$ cat config.mk
export PLATFORM = asap7
export DESIGN_NAME = inst_fetch_queue_flat
export DESIGN_NICKNAME = d
export VERILOG_FILES = /design/src/rtl/inst_fetch_queue_if.sv /design/src/rtl/inst_fetch_queue.sv /design/src/flat_wrapper.sv
export SDC_FILE = /design/constraint.sdc
export NUM_CORES = 1
export LEC_CHECK = 0
export ABC_CLOCK_PERIOD_IN_PS = 502
export BUFFER_PORTS_ARGS = -buffer_cell BUFx2_ASAP7_75t_R
export CORE_MARGIN = 1
export CORE_UTILIZATION = 30
export CORNER = TC
export CTS_CLUSTER_DIAMETER = 15
export DETAILED_ROUTE_END_ITERATION = 10
export MAX_ROUTING_LAYER = M5
export PLACE_DENSITY = 0.55
export SKIP_LAST_GASP = 1
export SYNTH_ARGS = -nofsm -noshare
export SYNTH_HDL_FRONTEND = slang
export SYNTH_SLANG_ARGS = --single-unit
$ cat constraint.sdc
# times in ps, capacitances in fF
create_clock -name clk_i -period 502 [get_ports clk_i]
set_clock_uncertainty 5 [all_clocks]
set_input_delay 25.1 -clock clk_i [delete_from_list [all_inputs] [get_ports clk_i]]
set_output_delay 25.1 -clock clk_i [all_outputs]
set_load 3 [all_outputs]
$ cat src/rtl/inst_fetch_queue_if.sv
// inst_fetch_queue_if
//   Bundles every non-clock, non-reset signal of the instruction-fetch queue:
//   fetch control (start_i, redirect_i, redirect_pc_i), the combinational
//   instruction-memory port (imem_addr_o, imem_req_o, imem_data_i) and the
//   decode-side valid/ready handshake (inst_o, pc_o, valid_o, ready_i,
//   count_o).
//   Signal suffixes are named from the fetch queue's point of view.
//   modport master : the fetch queue itself.
//   modport slave  : the surrounding environment (memory, decode, control).
interface inst_fetch_queue_if #(
  parameter int DEPTH = 4
);
  localparam int CW = $clog2(DEPTH + 1);

  logic          start_i;
  logic [31:0]   imem_addr_o;
  logic          imem_req_o;
  logic [31:0]   imem_data_i;
  logic          redirect_i;
  logic [31:0]   redirect_pc_i;
  logic [31:0]   inst_o;
  logic [31:0]   pc_o;
  logic          valid_o;
  logic          ready_i;
  logic [CW-1:0] count_o;

  modport master (
    input  start_i, imem_data_i, redirect_i, redirect_pc_i, ready_i,
    output imem_addr_o, imem_req_o, inst_o, pc_o, valid_o, count_o
  );

  modport slave (
    output start_i, imem_data_i, redirect_i, redirect_pc_i, ready_i,
    input  imem_addr_o, imem_req_o, inst_o, pc_o, valid_o, count_o
  );
endinterface

$ cat src/rtl/inst_fetch_queue.sv
// inst_fetch_queue
//   Instruction-fetch front end feeding decode. Owns the fetch PC, drives a
//   combinational instruction memory and buffers {pc, instruction} pairs in a
//   DEPTH-entry FIFO that decode drains over a valid/ready handshake.
//   A redirect flushes the FIFO and restarts fetch at a word-aligned PC.
//
// Ports
//   clk_i  : clock, all state updates on the rising edge
//   rst_i  : synchronous active-high reset, overrides every other input
//   fq     : inst_fetch_queue_if.master (fetch control, imem port, decode
//            handshake, occupancy)
//
// Parameters
//   DEPTH    : FIFO entries, power of two, at least 2
//   RESET_PC : fetch PC loaded on reset, word aligned
//
// Optional feature
//   FETCH_BYPASS_EN : when defined and the FIFO is empty, the word being
//   fetched is presented to decode in the same cycle; if decode takes it, it
//   is never written into the FIFO.
module inst_fetch_queue #(
  parameter int          DEPTH    = 4,
  parameter logic [31:0] RESET_PC = 32'h0000_0000
) (
  input  logic               clk_i,
  input  logic               rst_i,
  inst_fetch_queue_if.master fq
);

  localparam int PW = $clog2(DEPTH);
  localparam int CW = $clog2(DEPTH + 1);
  localparam logic [CW-1:0] DEPTH_C = CW'(DEPTH);

  logic [31:0]   fetch_pc_r;
  logic [PW-1:0] rd_ptr_r;
  logic [PW-1:0] wr_ptr_r;
  logic [CW-1:0] count_r;
  logic [31:0]   pc_mem_r   [DEPTH];
  logic [31:0]   inst_mem_r [DEPTH];

  logic bypass_s;
  logic valid_s;
  logic pop_s;
  logic space_s;
  logic req_s;
  logic push_fifo_s;
  logic pop_fifo_s;

  // Handshake, space and fetch-request decode plus head-entry output muxing.
  always_comb begin
    bypass_s = 1'b0;
`ifdef FETCH_BYPASS_EN
    bypass_s = (count_r == {CW{1'b0}}) & fq.start_i & ~fq.redirect_i & ~rst_i;
`endif
    valid_s = (count_r != {CW{1'b0}}) | bypass_s;
    pop_s   = valid_s & fq.ready_i;
    // A full FIFO still has room when its head leaves this cycle.
    space_s = (count_r < DEPTH_C) | pop_s;
    req_s   = fq.start_i & space_s & ~fq.redirect_i & ~rst_i;
    // A bypassed word that decode accepts never touches the storage.
    push_fifo_s = req_s & ~(bypass_s & fq.ready_i);
    pop_fifo_s  = pop_s & ~bypass_s;

    fq.valid_o     = valid_s;
    fq.imem_req_o  = req_s;
    fq.imem_addr_o = fetch_pc_r;
    fq.count_o     = count_r;
    if (bypass_s) begin
      fq.inst_o = fq.imem_data_i;
      fq.pc_o   = fetch_pc_r;
    end else begin
      fq.inst_o = inst_mem_r[rd_ptr_r];
      fq.pc_o   = pc_mem_r[rd_ptr_r];
    end
  end

  // Fetch PC, pointers and occupancy; reset beats redirect beats normal flow.
  always_ff @(posedge clk_i) begin
    if (rst_i) begin
      fetch_pc_r <= RESET_PC;
      rd_ptr_r   <= {PW{1'b0}};
      wr_ptr_r   <= {PW{1'b0}};
      count_r    <= {CW{1'b0}};
    end else if (fq.redirect_i) begin
      fetch_pc_r <= {fq.redirect_pc_i[31:2], 2'b00};
      rd_ptr_r   <= {PW{1'b0}};
      wr_ptr_r   <= {PW{1'b0}};
      count_r    <= {CW{1'b0}};
    end else begin
      if (req_s) begin
        fetch_pc_r <= fetch_pc_r + 32'd4;
      end
      // DEPTH is a power of two, so pointers wrap by natural overflow.
      if (push_fifo_s) begin
        wr_ptr_r <= wr_ptr_r + PW'(1);
      end
      if (pop_fifo_s) begin
        rd_ptr_r <= rd_ptr_r + PW'(1);
      end
      case ({push_fifo_s, pop_fifo_s})
        2'b10:   count_r <= count_r + CW'(1);
        2'b01:   count_r <= count_r - CW'(1);
        default: count_r <= count_r;
      endcase
    end
  end

  // Entry storage; contents are qualified by count, so no reset is needed.
  always_ff @(posedge clk_i) begin
    if (push_fifo_s) begin
      pc_mem_r[wr_ptr_r]   <= fetch_pc_r;
      inst_mem_r[wr_ptr_r] <= fq.imem_data_i;
    end
  end

endmodule

$ cat src/flat_wrapper.sv
// flat-port wrapper written by rule: the top's interface ports become plain ports
module inst_fetch_queue_flat 
#(
  parameter int          DEPTH    = 4,
  parameter logic [31:0] RESET_PC = 32'h0000_0000
)
  (clk_i, rst_i, fq_start_i, fq_imem_data_i, fq_redirect_i, fq_redirect_pc_i, fq_ready_i, fq_imem_addr_o, fq_imem_req_o, fq_inst_o, fq_pc_o, fq_valid_o, fq_count_o);
  inst_fetch_queue_if #(.DEPTH(DEPTH)) fq_i ();
  input  logic clk_i;
  input  logic rst_i;
  input wire logic [$bits(fq_i.start_i)-1:0] fq_start_i;
  input wire logic [$bits(fq_i.imem_data_i)-1:0] fq_imem_data_i;
  input wire logic [$bits(fq_i.redirect_i)-1:0] fq_redirect_i;
  input wire logic [$bits(fq_i.redirect_pc_i)-1:0] fq_redirect_pc_i;
  input wire logic [$bits(fq_i.ready_i)-1:0] fq_ready_i;
  output wire logic [$bits(fq_i.imem_addr_o)-1:0] fq_imem_addr_o;
  output wire logic [$bits(fq_i.imem_req_o)-1:0] fq_imem_req_o;
  output wire logic [$bits(fq_i.inst_o)-1:0] fq_inst_o;
  output wire logic [$bits(fq_i.pc_o)-1:0] fq_pc_o;
  output wire logic [$bits(fq_i.valid_o)-1:0] fq_valid_o;
  output wire logic [$bits(fq_i.count_o)-1:0] fq_count_o;
  assign fq_i.start_i = fq_start_i;
  assign fq_i.imem_data_i = fq_imem_data_i;
  assign fq_i.redirect_i = fq_redirect_i;
  assign fq_i.redirect_pc_i = fq_redirect_pc_i;
  assign fq_i.ready_i = fq_ready_i;
  assign fq_imem_addr_o = fq_i.imem_addr_o;
  assign fq_imem_req_o = fq_i.imem_req_o;
  assign fq_inst_o = fq_i.inst_o;
  assign fq_pc_o = fq_i.pc_o;
  assign fq_valid_o = fq_i.valid_o;
  assign fq_count_o = fq_i.count_o;
  inst_fetch_queue #(.DEPTH(DEPTH), .RESET_PC(RESET_PC)) u_core (.clk_i(clk_i), .rst_i(rst_i), .fq(fq_i));
endmodule
==> impl_metrics.tcl, run 1 <==
set metrics [dict create \
    seq_power_share_pct 49.1 \
    cts_inserted_buffers 18 \
    tritoncts "built" \
    r2r_start "u_core.fq.count_o[2]" \
    p_clk_share_pct 30.9 \
    switching_power_as_a_share_of_total_power_pct 26.41 \
    number_of_nets_in_the_finished_design 1961 \
    globalRoutem2Util_pct 17.45 \
    most-common-layout-cells "380 x BUFx2, 285 x DFFHQNx1, 266 x AO21x1, 190 x NAND2x1, 167 x INVx1" \
    final_layout_size_suffix_gt1_share_pct 39.65 \
    yosys_warnings 1 \
    synthesis.area_per_instance_um2 0.1231 \
    area.growth.synth_to_final_pct 17.55 \
    setup_total_negative_slack_ps 0 \
    drc 0 \
    yosys_register_bits 287 \
    finalSetupViolations 0 \
    final_util_pct 35.63 \
    grt.m3_usage_pct 14.19 \
    nFillCells 3119 \
    postLayoutCellArea_um2 231.0 \
    hold_class "in2reg" \
    cp-end-kind "output pin" \
    first_pass_iters 4 \
    num_vias 14290 \
    netlist-cell-type-count 27 \
    cp_cell_sequence "BUFx3 > NAND2x1 > OA211x2 > AO21x1 > BUFx2" \
    finalWorstPathRequiredPeriod_ps 431.1 \
    critical_path.startpoint_type "flip-flop" \
    levels_on_crit_path 5 \
    gp_congestion 0.5684 \
    hold_violations 0 \
    design.die.area_um2 761.4 \
    p_int_uw 1232 \
    insertedDiodeCount 0 \
    drv_slew 0 \
    initialDrtViolationCount 246 \
    cp-endpoint "fq_inst_o[8]" \
    cell_types_with_the_largest_area_share_after_synthesis "DFFHQNx1 43%, AO21x1 12%, NAND2x1 8.5%" \
    worst_hold_check_slack_ps 6.670 \
    slowest_delay_ps 125 \
    worst_skew_pair_later_pin_latency_ps 90 \
    reg2reg_setup_slack_ps 97 \
    ir_drop_mv 2.296 \
    synth.largest_area_cell "DFFHQNx1" \
    cp_slowest_cell "DFFHQNx3" \
    globalRoute.totalOverflow 0 \
    placeableCoreArea_um2 648.3 \
    netSwitchingPower_uw 442.1 \
    antenna_violating_nets_post_route 0 \
    yosys.area.top_type_share_pct 42.59 \
    grt_first_pass_wirelength_um 7102 \
    syn-instance-count 1596 \
    rsz0062_at_grt "no" \
    crit_path_max_fanout 38 \
    cp_data_arrival_time_ps 401 \
    clkSlewWorstSetupHoldPaths_ps 17 \
    p_leak_uw 0.2193 \
    core.rowCount 94 \
    timing.critical_path.buf_inv 2 \
    cap_viol_max_count 0 \
    power_frac_comb_pct 20.0 \
    grt_pass1_vias 13680 \
    cts.repair_timing.setup_buffer_count 0 \
    max-clock-path-buffers 3 \
    h-tree-depth 1 \
    worst-slew-pin-transition_ps 232.8 \
    min_period_over_period_pct 85.87 \
    grt.total_usage_pct 9.259 \
    worst_ep_required_time_ps 472 \
    synth-seq-area-share_pct 42.59 \
    criticalPathCategory "reg2out" \
    vias_per_cell 6.678 \
    post_synth_instance_area_um2 196.5 \
    slew_headroom_pct 27.24 \
    grt_start_max_net_pins 65 \
    grt_use_m4_pct 1.565 \
    die_span_in_y_um 27.59 \
    design.portCount 170 \
    run_status "finished clean" \
    worst_path_dominant_cell_family "flip-flops" \
    r2r.worst_path.cells 8 \
    gr_peak_layer "M2" \
    floorplan.initialDensity_pct 30.31 \
    r2r_end "u_core.inst_mem_r[1][20]" \
    p_total_uw 1674 \
    place_area_um2 208.3 \
    powerDensity_nw_per_um2 7247 \
    place.detailed.hpwl_um 2881 \
    clock-root-buffer "BUFx8" \
    achievable-frequency_ghz 2.320 \
    cts.sinks 287 \
    routedWlPerCell_um 2.121 \
    die_x_um 27.59 \
    numPortBuffers 163 \
    final_common_cell "BUFx2" \
    drt_wl_total_um 4538 \
]
[worst reg2reg max path: stages, from the launching register on]
cell and delay, ps:
DFFHQNx1 72, OAI21x1 26, OR2x2 59, INVx1 39, AND3x1 62, BUFx6f 60, NOR2x1 32, AO21x1 24
BUFx2 19
[cell usage after synthesis, drive strengths merged]
master / instances
DFFHQN: 287
AO21: 266
NAND2: 190
INV: 168
OA21: 142
NOR2: 137
BUF: 129
AND2: 77
OA211: 73
OR3: 22
OR4: 22
OR2: 13
XNOR2: 13
AND3: 12
AOI21: 11
OAI21: 9
OR5: 8
AO32: 4
NAND3: 4
AND5: 3
AOI211: 2
NOR3: 2
AOI22: 1
TIELO: 1
[how the worst min path moves through the flow]
stage / startpoint / endpoint / slack (ps) / cells past startpoint
floorplan: fq_redirect_pc_i[30] / u_core.fq.imem_addr_o[30] / 27 / 1
global placement: fq_redirect_pc_i[5] / u_core.fq.imem_addr_o[5] / 46 / 2
detailed placement: fq_redirect_pc_i[5] / u_core.fq.imem_addr_o[5] / 46 / 2
CTS: fq_redirect_pc_i[13] / u_core.fq.imem_addr_o[13] / 0.04 / 6
global route: fq_redirect_pc_i[25] / u_core.fq.imem_addr_o[25] / 0.2 / 5
finish: fq_redirect_pc_i[25] / u_core.fq.imem_addr_o[25] / 7 / 5
[power by group through the flow]
stage,combinational [uW],clock [uW],sequential (uW)
after detailed placement,303,0,845
after global routing,353,546,825
after floorplan,240,0,835
after CTS,336,528,824
after global placement,301,0,845
final,334,517,823
[cell families after synthesis]
family | share of synthesized area, %
AO/OA/AOI/OAI | 25.23
XOR/XNOR | 1.061
buffers and inverters | 8.740
flip-flops | 42.59
other | 0.02226
AND/OR/NAND/NOR | 22.36
[layout make-up]
cell class / instances / area (um^2) / area share [%]
inverter: 168 / 7.363 / 3.188
clock buffer: 26 / 6.386 / 2.765
multi-input combinational: 1011 / 95.60 / 41.39
timing repair buffer: 402 / 30.09 / 13.03
sequential: 287 / 83.73 / 36.25
tap: 236 / 6.882 / 2.979
tie: 4 / 0.1750 / 0.07574
clock inverter: 6 / 0.7582 / 0.3282
[metal layers]
| metal | vias to the layer above | wire (um) |
|---|---|---|
| M1 | 5797 | - |
| M2 | 7820 | 1990 |
| M3 | 570 | 2094 |
| M4 | 103 | 326 |
| M5 | 0 | 126 |
| M6 | 0 | 0 |
| M7 | - | 0 |
[through the flow]
step | cells | setup slack, ps
floorplan | 1599 | 167.7
global placement | 1895 | 108.6
detailed placement | 1895 | 105.0
CTS | 2140 | 66.58
global route | 2140 | 53.15
finish | 2140 | 70.93
[flip-flops by register name, summed over array words and instances, names as in the netlist, named ones only]
name	count
u_core.wr_ptr_r	2
u_core.fq.imem_addr_o	30
u_core.fq.count_o	3
u_core.inst_mem_r	128
u_core.rd_ptr_r	2
u_core.pc_mem_r	120
[what timing repair did]
item / 4_1_cts / 5_1_grt
hold endpoints to repair: 159 / 0
hold buffers: 213 / 0
gates resized for setup: 0 / 0
(Power assumes the default switching activity.)
==> run 2, diff against run 1 <==
--- a/config.mk
+++ b/config.mk
@@ -7,6 +7,7 @@
 export LEC_CHECK = 0
 export ABC_CLOCK_PERIOD_IN_PS = 502
 export BUFFER_PORTS_ARGS = -buffer_cell BUFx2_ASAP7_75t_R
+export CORE_ASPECT_RATIO = 1.4
 export CORE_MARGIN = 1
 export CORE_UTILIZATION = 30
 export CORNER = TC
--- a/constraint.sdc
+++ b/constraint.sdc
@@ -3,4 +3,4 @@
 set_clock_uncertainty 5 [all_clocks]
 set_input_delay 25.1 -clock clk_i [delete_from_list [all_inputs] [get_ports clk_i]]
 set_output_delay 25.1 -clock clk_i [all_outputs]
-set_load 3 [all_outputs]
+set_load 2 [all_outputs]
==> impl_metrics.tcl, run 2 (synthesis gave the netlist of run 1 again) <==
set metrics [dict create \
    finalWorstPathRequiredPeriod_ps 467.1 \
    core.rowCount 111 \
    place.detailed.hpwl_um 2885 \
    netSwitchingPower_uw 413.9 \
    powerDensity_nw_per_um2 7017 \
    cts_inserted_buffers 17 \
    grt_pass1_vias 13190 \
    postCtsResizedCells 0 \
    critical_path.startpoint_type "flip-flop" \
    ir_drop_mv 5.288 \
    max-clock-path-buffers 3 \
    insertedDiodeCount 0 \
    most-common-layout-cells "375 x BUFx2, 285 x DFFHQNx1, 266 x AO21x1, 190 x NAND2x1, 167 x INVx1" \
    min_period_over_period_pct 93.04 \
    regMostFlops "u_core.inst_mem_r" \
    final_util_pct 35.37 \
    design.die.area_um2 762.8 \
    hold_class "in2reg" \
    routedWlPerCell_um 2.149 \
    power_frac_comb_pct 19.8 \
    vias_per_cell 6.638 \
    rsz0062_at_grt "no" \
    area.growth.synth_to_final_pct 16.51 \
    grt_first_pass_wirelength_um 6969 \
    crit_path_max_fanout 72 \
    grt.total_usage_pct 9.138 \
    initialDrtViolationCount 266 \
    worst_skew_pair_later_pin_latency_ps 87 \
    cts.repair_timing.setup_buffer_count 0 \
    criticalPathCategory "reg2out" \
    hold_violations 0 \
    cts.sinks 287 \
    p_clk_share_pct 29.0 \
    tritoncts "built" \
    floorplan.initialDensity_pct 30.36 \
    die_x_um 23.63 \
    seq_power_share_pct 51.2 \
    design.portCount 170 \
    largest_register_ffs 128 \
    cap_viol_max_count 0 \
    globalRoute.totalOverflow 0 \
    first_pass_iters 5 \
    achievable-frequency_ghz 2.141 \
    placeableCoreArea_um2 647.4 \
    drv_slew 0 \
    p_int_uw 1192 \
    cp-end-kind "output pin" \
    worst-slew-pin-transition_ps 237.0 \
    cts_hold_buffers 209 \
    p_leak_uw 0.2178 \
    grt_start_max_net_pins 73 \
    gp_congestion 0.5597 \
    clkSlewWorstSetupHoldPaths_ps 17 \
    finalSetupViolations 0 \
    number_of_nets_in_the_finished_design 1951 \
    slew_headroom_pct 25.94 \
    final_layout_size_suffix_gt1_share_pct 39.17 \
    clock-root-buffer "BUFx8" \
    drc 0 \
    die_span_in_y_um 32.28 \
    switching_power_as_a_share_of_total_power_pct 25.77 \
    antenna_violating_nets_post_route 0 \
    numPortBuffers 163 \
    worst_ep_required_time_ps 472 \
    run_status "finished clean" \
    h-tree-depth 1 \
    post_layout_nonfiller_instances 2111 \
    final_common_cell "BUFx2" \
    setup_total_negative_slack_ps 0 \
    drt_wl_total_um 4536 \
    num_vias 14010 \
    cp_data_arrival_time_ps 437 \
    dp_cells 1876 \
]
-- run 2: cell count changes in the layout (fill, tap and decap cells not counted), sizes merged --
cell | before | now
CKINVDC | 1 | 0
BUF | 428 | 414
-- run 2: critical path, stage by stage (launching register included) --
cell and delay [ps]:
DFFHQNx3 121, BUFx10 57, OA211x2 69, AO21x1 24, BUFx2 23
-- run 2: worst paths after layout --
path / from / endpoint / slack [ps] / cells past startpoint
hold / removal: fq_ready_i / u_core.fq.count_o[2] / 4 / 5
hold reg to reg: u_core.inst_mem_r[0][18] / u_core.inst_mem_r[0][18] / 60 / 2
setup / recovery: flip-flop / fq_pc_o[15] / 35 / 4
setup reg to reg: u_core.fq.imem_addr_o[2] / u_core.fq.imem_addr_o[31] / 121 / 5
-- run 2: stage by stage --
stage                     cell area [um^2]  setup slack, ps  power, uW  hold slack, ps
after floorplan                      196.6            167.7       1061           27.05
after global placement               207.9            135.9       1132           47.46
after detailed placement             207.9            135.3       1133           46.79
after CTS                            229.0            65.53       1624         0.08391
after global routing                 229.0            35.69       1656           2.491
final                                229.0            34.94       1607           3.912
-- run 2: final cells by class --
cell class	count	area [um^2]
Sequential cell	287	83.73
Fill cell	3107	418.4
Multi-Input combinational cell	1011	95.60
Inverter	168	7.363
Tie cell	4	0.1750
Clock inverter	5	0.3937
Timing Repair Buffer	393	29.77
Clock buffer	21	5.438
Tap cell	222	6.474
-- run 2: power groups by stage --
| stage | registers, uW | logic, uW | clock network (uW) |
|---|---|---|---|
| after floorplan | 835 | 226 | 0 |
| after global placement | 844 | 288 | 0 |
| after detailed placement | 844 | 289 | 0 |
| after CTS | 823 | 322 | 478 |
| after global routing | 824 | 337 | 495 |
| final | 822 | 318 | 466 |
-- run 2: routing by layer --
layer	up-vias	track usage [%]	routed length, um
M1	5772	-	-
M2	7625	15.50	1822
M3	524	15.75	2343
M4	91	1.310	275
M5	0	1.171	95
M6	0	-	0
M7	-	-	0
==> run 3, diff against run 2 <==
--- a/config.mk
+++ b/config.mk
@@ -9,12 +9,12 @@
 export BUFFER_PORTS_ARGS = -buffer_cell BUFx2_ASAP7_75t_R
 export CORE_ASPECT_RATIO = 1.4
 export CORE_MARGIN = 1
-export CORE_UTILIZATION = 30
+export CORE_UTILIZATION = 60
 export CORNER = TC
 export CTS_CLUSTER_DIAMETER = 15
 export DETAILED_ROUTE_END_ITERATION = 10
 export MAX_ROUTING_LAYER = M5
-export PLACE_DENSITY = 0.55
+export PLACE_DENSITY = 0.9
 export SKIP_LAST_GASP = 1
 export SYNTH_ARGS = -nofsm -noshare
 export SYNTH_HDL_FRONTEND = slang
==> impl_metrics.tcl, run 3 (synthesis gave the netlist of run 1 again) <==
set metrics [dict create \
    rsz0062_at_grt "no" \
    r2r_end "u_core.fq.imem_addr_o[31]" \
    area.growth.synth_to_final_pct 15.22 \
    worst-slew-pin-transition_ps 260.3 \
    regMostFlops "u_core.inst_mem_r" \
    numPortBuffers 163 \
    first_pass_iters 6 \
    design.portCount 170 \
    worst_skew_pair_later_pin_latency_ps 86 \
    hold_violations 0 \
    grt_first_pass_wirelength_um 6768 \
    grt_start_max_net_pins 89 \
    final_util_pct 69.71 \
    floorplan.initialDensity_pct 60.50 \
    insertedDiodeCount 0 \
    slowest_delay_ps 79 \
    p_leak_uw 0.2159 \
    critical_path.startpoint_type "flip-flop" \
    grt_pass1_vias 13830 \
    finalWorstPathRequiredPeriod_ps 435.0 \
    drc 0 \
    cts_inserted_buffers 16 \
    routedWlPerCell_um 2.071 \
    cts.sinks 287 \
    p_int_uw 1209 \
    drt_wl_total_um 4216 \
    num_vias 14640 \
    final_layout_size_suffix_gt1_share_pct 38.82 \
    vias_per_cell 7.192 \
    cp-endpoint "fq_inst_o[1]" \
    most-common-layout-cells "366 x BUFx2, 285 x DFFHQNx1, 266 x AO21x1, 190 x NAND2x1, 167 x INVx1" \
    min_period_over_period_pct 86.66 \
    setup_total_negative_slack_ps 0 \
    globalRoute.totalOverflow 0 \
    cts_hold_buffers 199 \
    postCtsResizedCells 0 \
    die_span_in_y_um 23.41 \
    die_x_um 17.30 \
    worst_ep_required_time_ps 472 \
    cap_viol_max_count 0 \
    max-clock-path-buffers 3 \
    core.rowCount 79 \
    place.detailed.hpwl_um 2477 \
    powerDensity_nw_per_um2 7178 \
    m3WireLength_um 2262 \
    achievable-frequency_ghz 2.299 \
    slew_headroom_pct 18.67 \
    crit_path_max_fanout 88 \
    tritoncts "built" \
    clkSlewWorstSetupHoldPaths_ps 21 \
    criticalPathCategory "reg2out" \
    cts.repair_timing.setup_buffer_count 0 \
    cp-end-kind "output pin" \
    ir_drop_mv 4.220 \
    design.die.area_um2 404.9 \
    initialDrtViolationCount 386 \
    netSwitchingPower_uw 416.0 \
    cp_cell_sequence "BUFx6f > OA211x2 > AO21x1 > BUFx2" \
    p_clk_share_pct 29.7 \
    h-tree-depth 1 \
    hold_class "in2reg" \
    switching_power_as_a_share_of_total_power_pct 25.60 \
    run_status "finished clean" \
    drv_slew 0 \
    r2r_start "u_core.fq.imem_addr_o[2]" \
    seq_power_share_pct 50.6 \
    finalSetupViolations 0 \
    power_frac_comb_pct 19.7 \
    cp_data_arrival_time_ps 405 \
    m2_wirelength_um 1425 \
    r2r.worst_path.cells 5 \
    route.m4.wl_um 422 \
    cp_slowest_cell "OA211x2" \
    largest_register_ffs 128 \
    clock-root-buffer "BUFx8" \
    reg2reg_setup_slack_ps 126 \
    placeableCoreArea_um2 324.8 \
    grt.total_usage_pct 16.16 \
    final_common_cell "BUFx2" \
    antenna_violating_nets_post_route 0 \
    gp_congestion 0.5714 \
    number_of_nets_in_the_finished_design 1937 \
]
==> run 3: cell count changes in the layout (fill, tap and decap cells not counted) <==
cell | previous run | this run
INVx6 | 0 | 1
INVx3 | 4 | 3
BUFx4f | 0 | 1
BUFx24 | 0 | 1
INVx5 | 1 | 0
BUFx10 | 4 | 0
BUFx2 | 375 | 366
CKINVDCx5p33 | 0 | 1
==> run 3: power by group through the flow <==
stage          combinational, uW  sequential, uW  clock [uW]
2_1_floorplan                226             835           0
6_report                     321             822         482
5_1_grt                      336             824         503
3_5_place_dp                 285             845           0
3_3_place_gp                 281             843           0
4_1_cts                      317             823         486
==> run 3: layer usage <==
metal / global-route usage [%] / part of all wire [%]
M2: 26.63 / 34
M3: 28.46 / 54
M4: 2.109 / 10
M5: 2.386 / 2.5
M6: - / 0
M7: - / 0
==> run 3: critical path, delay by kind of cell, from the launching register on <==
kind                   cells  cell delay, ps
buffers and inverters      2              61
DFF                        1              78
AOI/OAI and AO/OA          2             104
==> run 3: cell type report <==
class | instances | area, um^2
clock inverter | 5 | 0.6561
tie | 4 | 0.1750
sequential | 287 | 83.73
timing repair buffer | 380 | 28.43
multi-input combinational | 1011 | 95.60
fill | 1431 | 98.39
clock buffer | 23 | 5.861
tap | 158 | 4.607
inverter | 168 | 7.363
==> run 3: worst min path at each step <==
| stage | startpoint | end | slack, ps | depth (start not counted) |
|---|---|---|---|---|
| 6_report | rst_i | u_core.fq.count_o[1] | 2 | 4 |
| 5_1_grt | rst_i | u_core.fq.count_o[1] | 2 | 4 |
| 3_3_place_gp | fq_redirect_pc_i[5] | u_core.fq.imem_addr_o[5] | 46 | 2 |
| 4_1_cts | rst_i | u_core.fq.count_o[1] | 0.6 | 4 |
| 2_1_floorplan | fq_redirect_pc_i[30] | u_core.fq.imem_addr_o[30] | 27 | 1 |
| 3_5_place_dp | fq_redirect_pc_i[30] | u_core.fq.imem_addr_o[30] | 46 | 2 |
==> run 3: through the flow <==
stage	instances	cell area, um^2	setup WS [ps]	hold slack [ps]	total power [uW]
after CTS	2036	226.4	100.4	0.5957	1627
after detailed placement	1809	205.4	131.5	45.66	1130
after floorplan	1599	196.6	167.7	27.05	1061
after global placement	1809	205.4	133.9	46.12	1125
final	2036	226.4	66.99	1.518	1625
after global routing	2036	226.4	78.11	1.557	1663
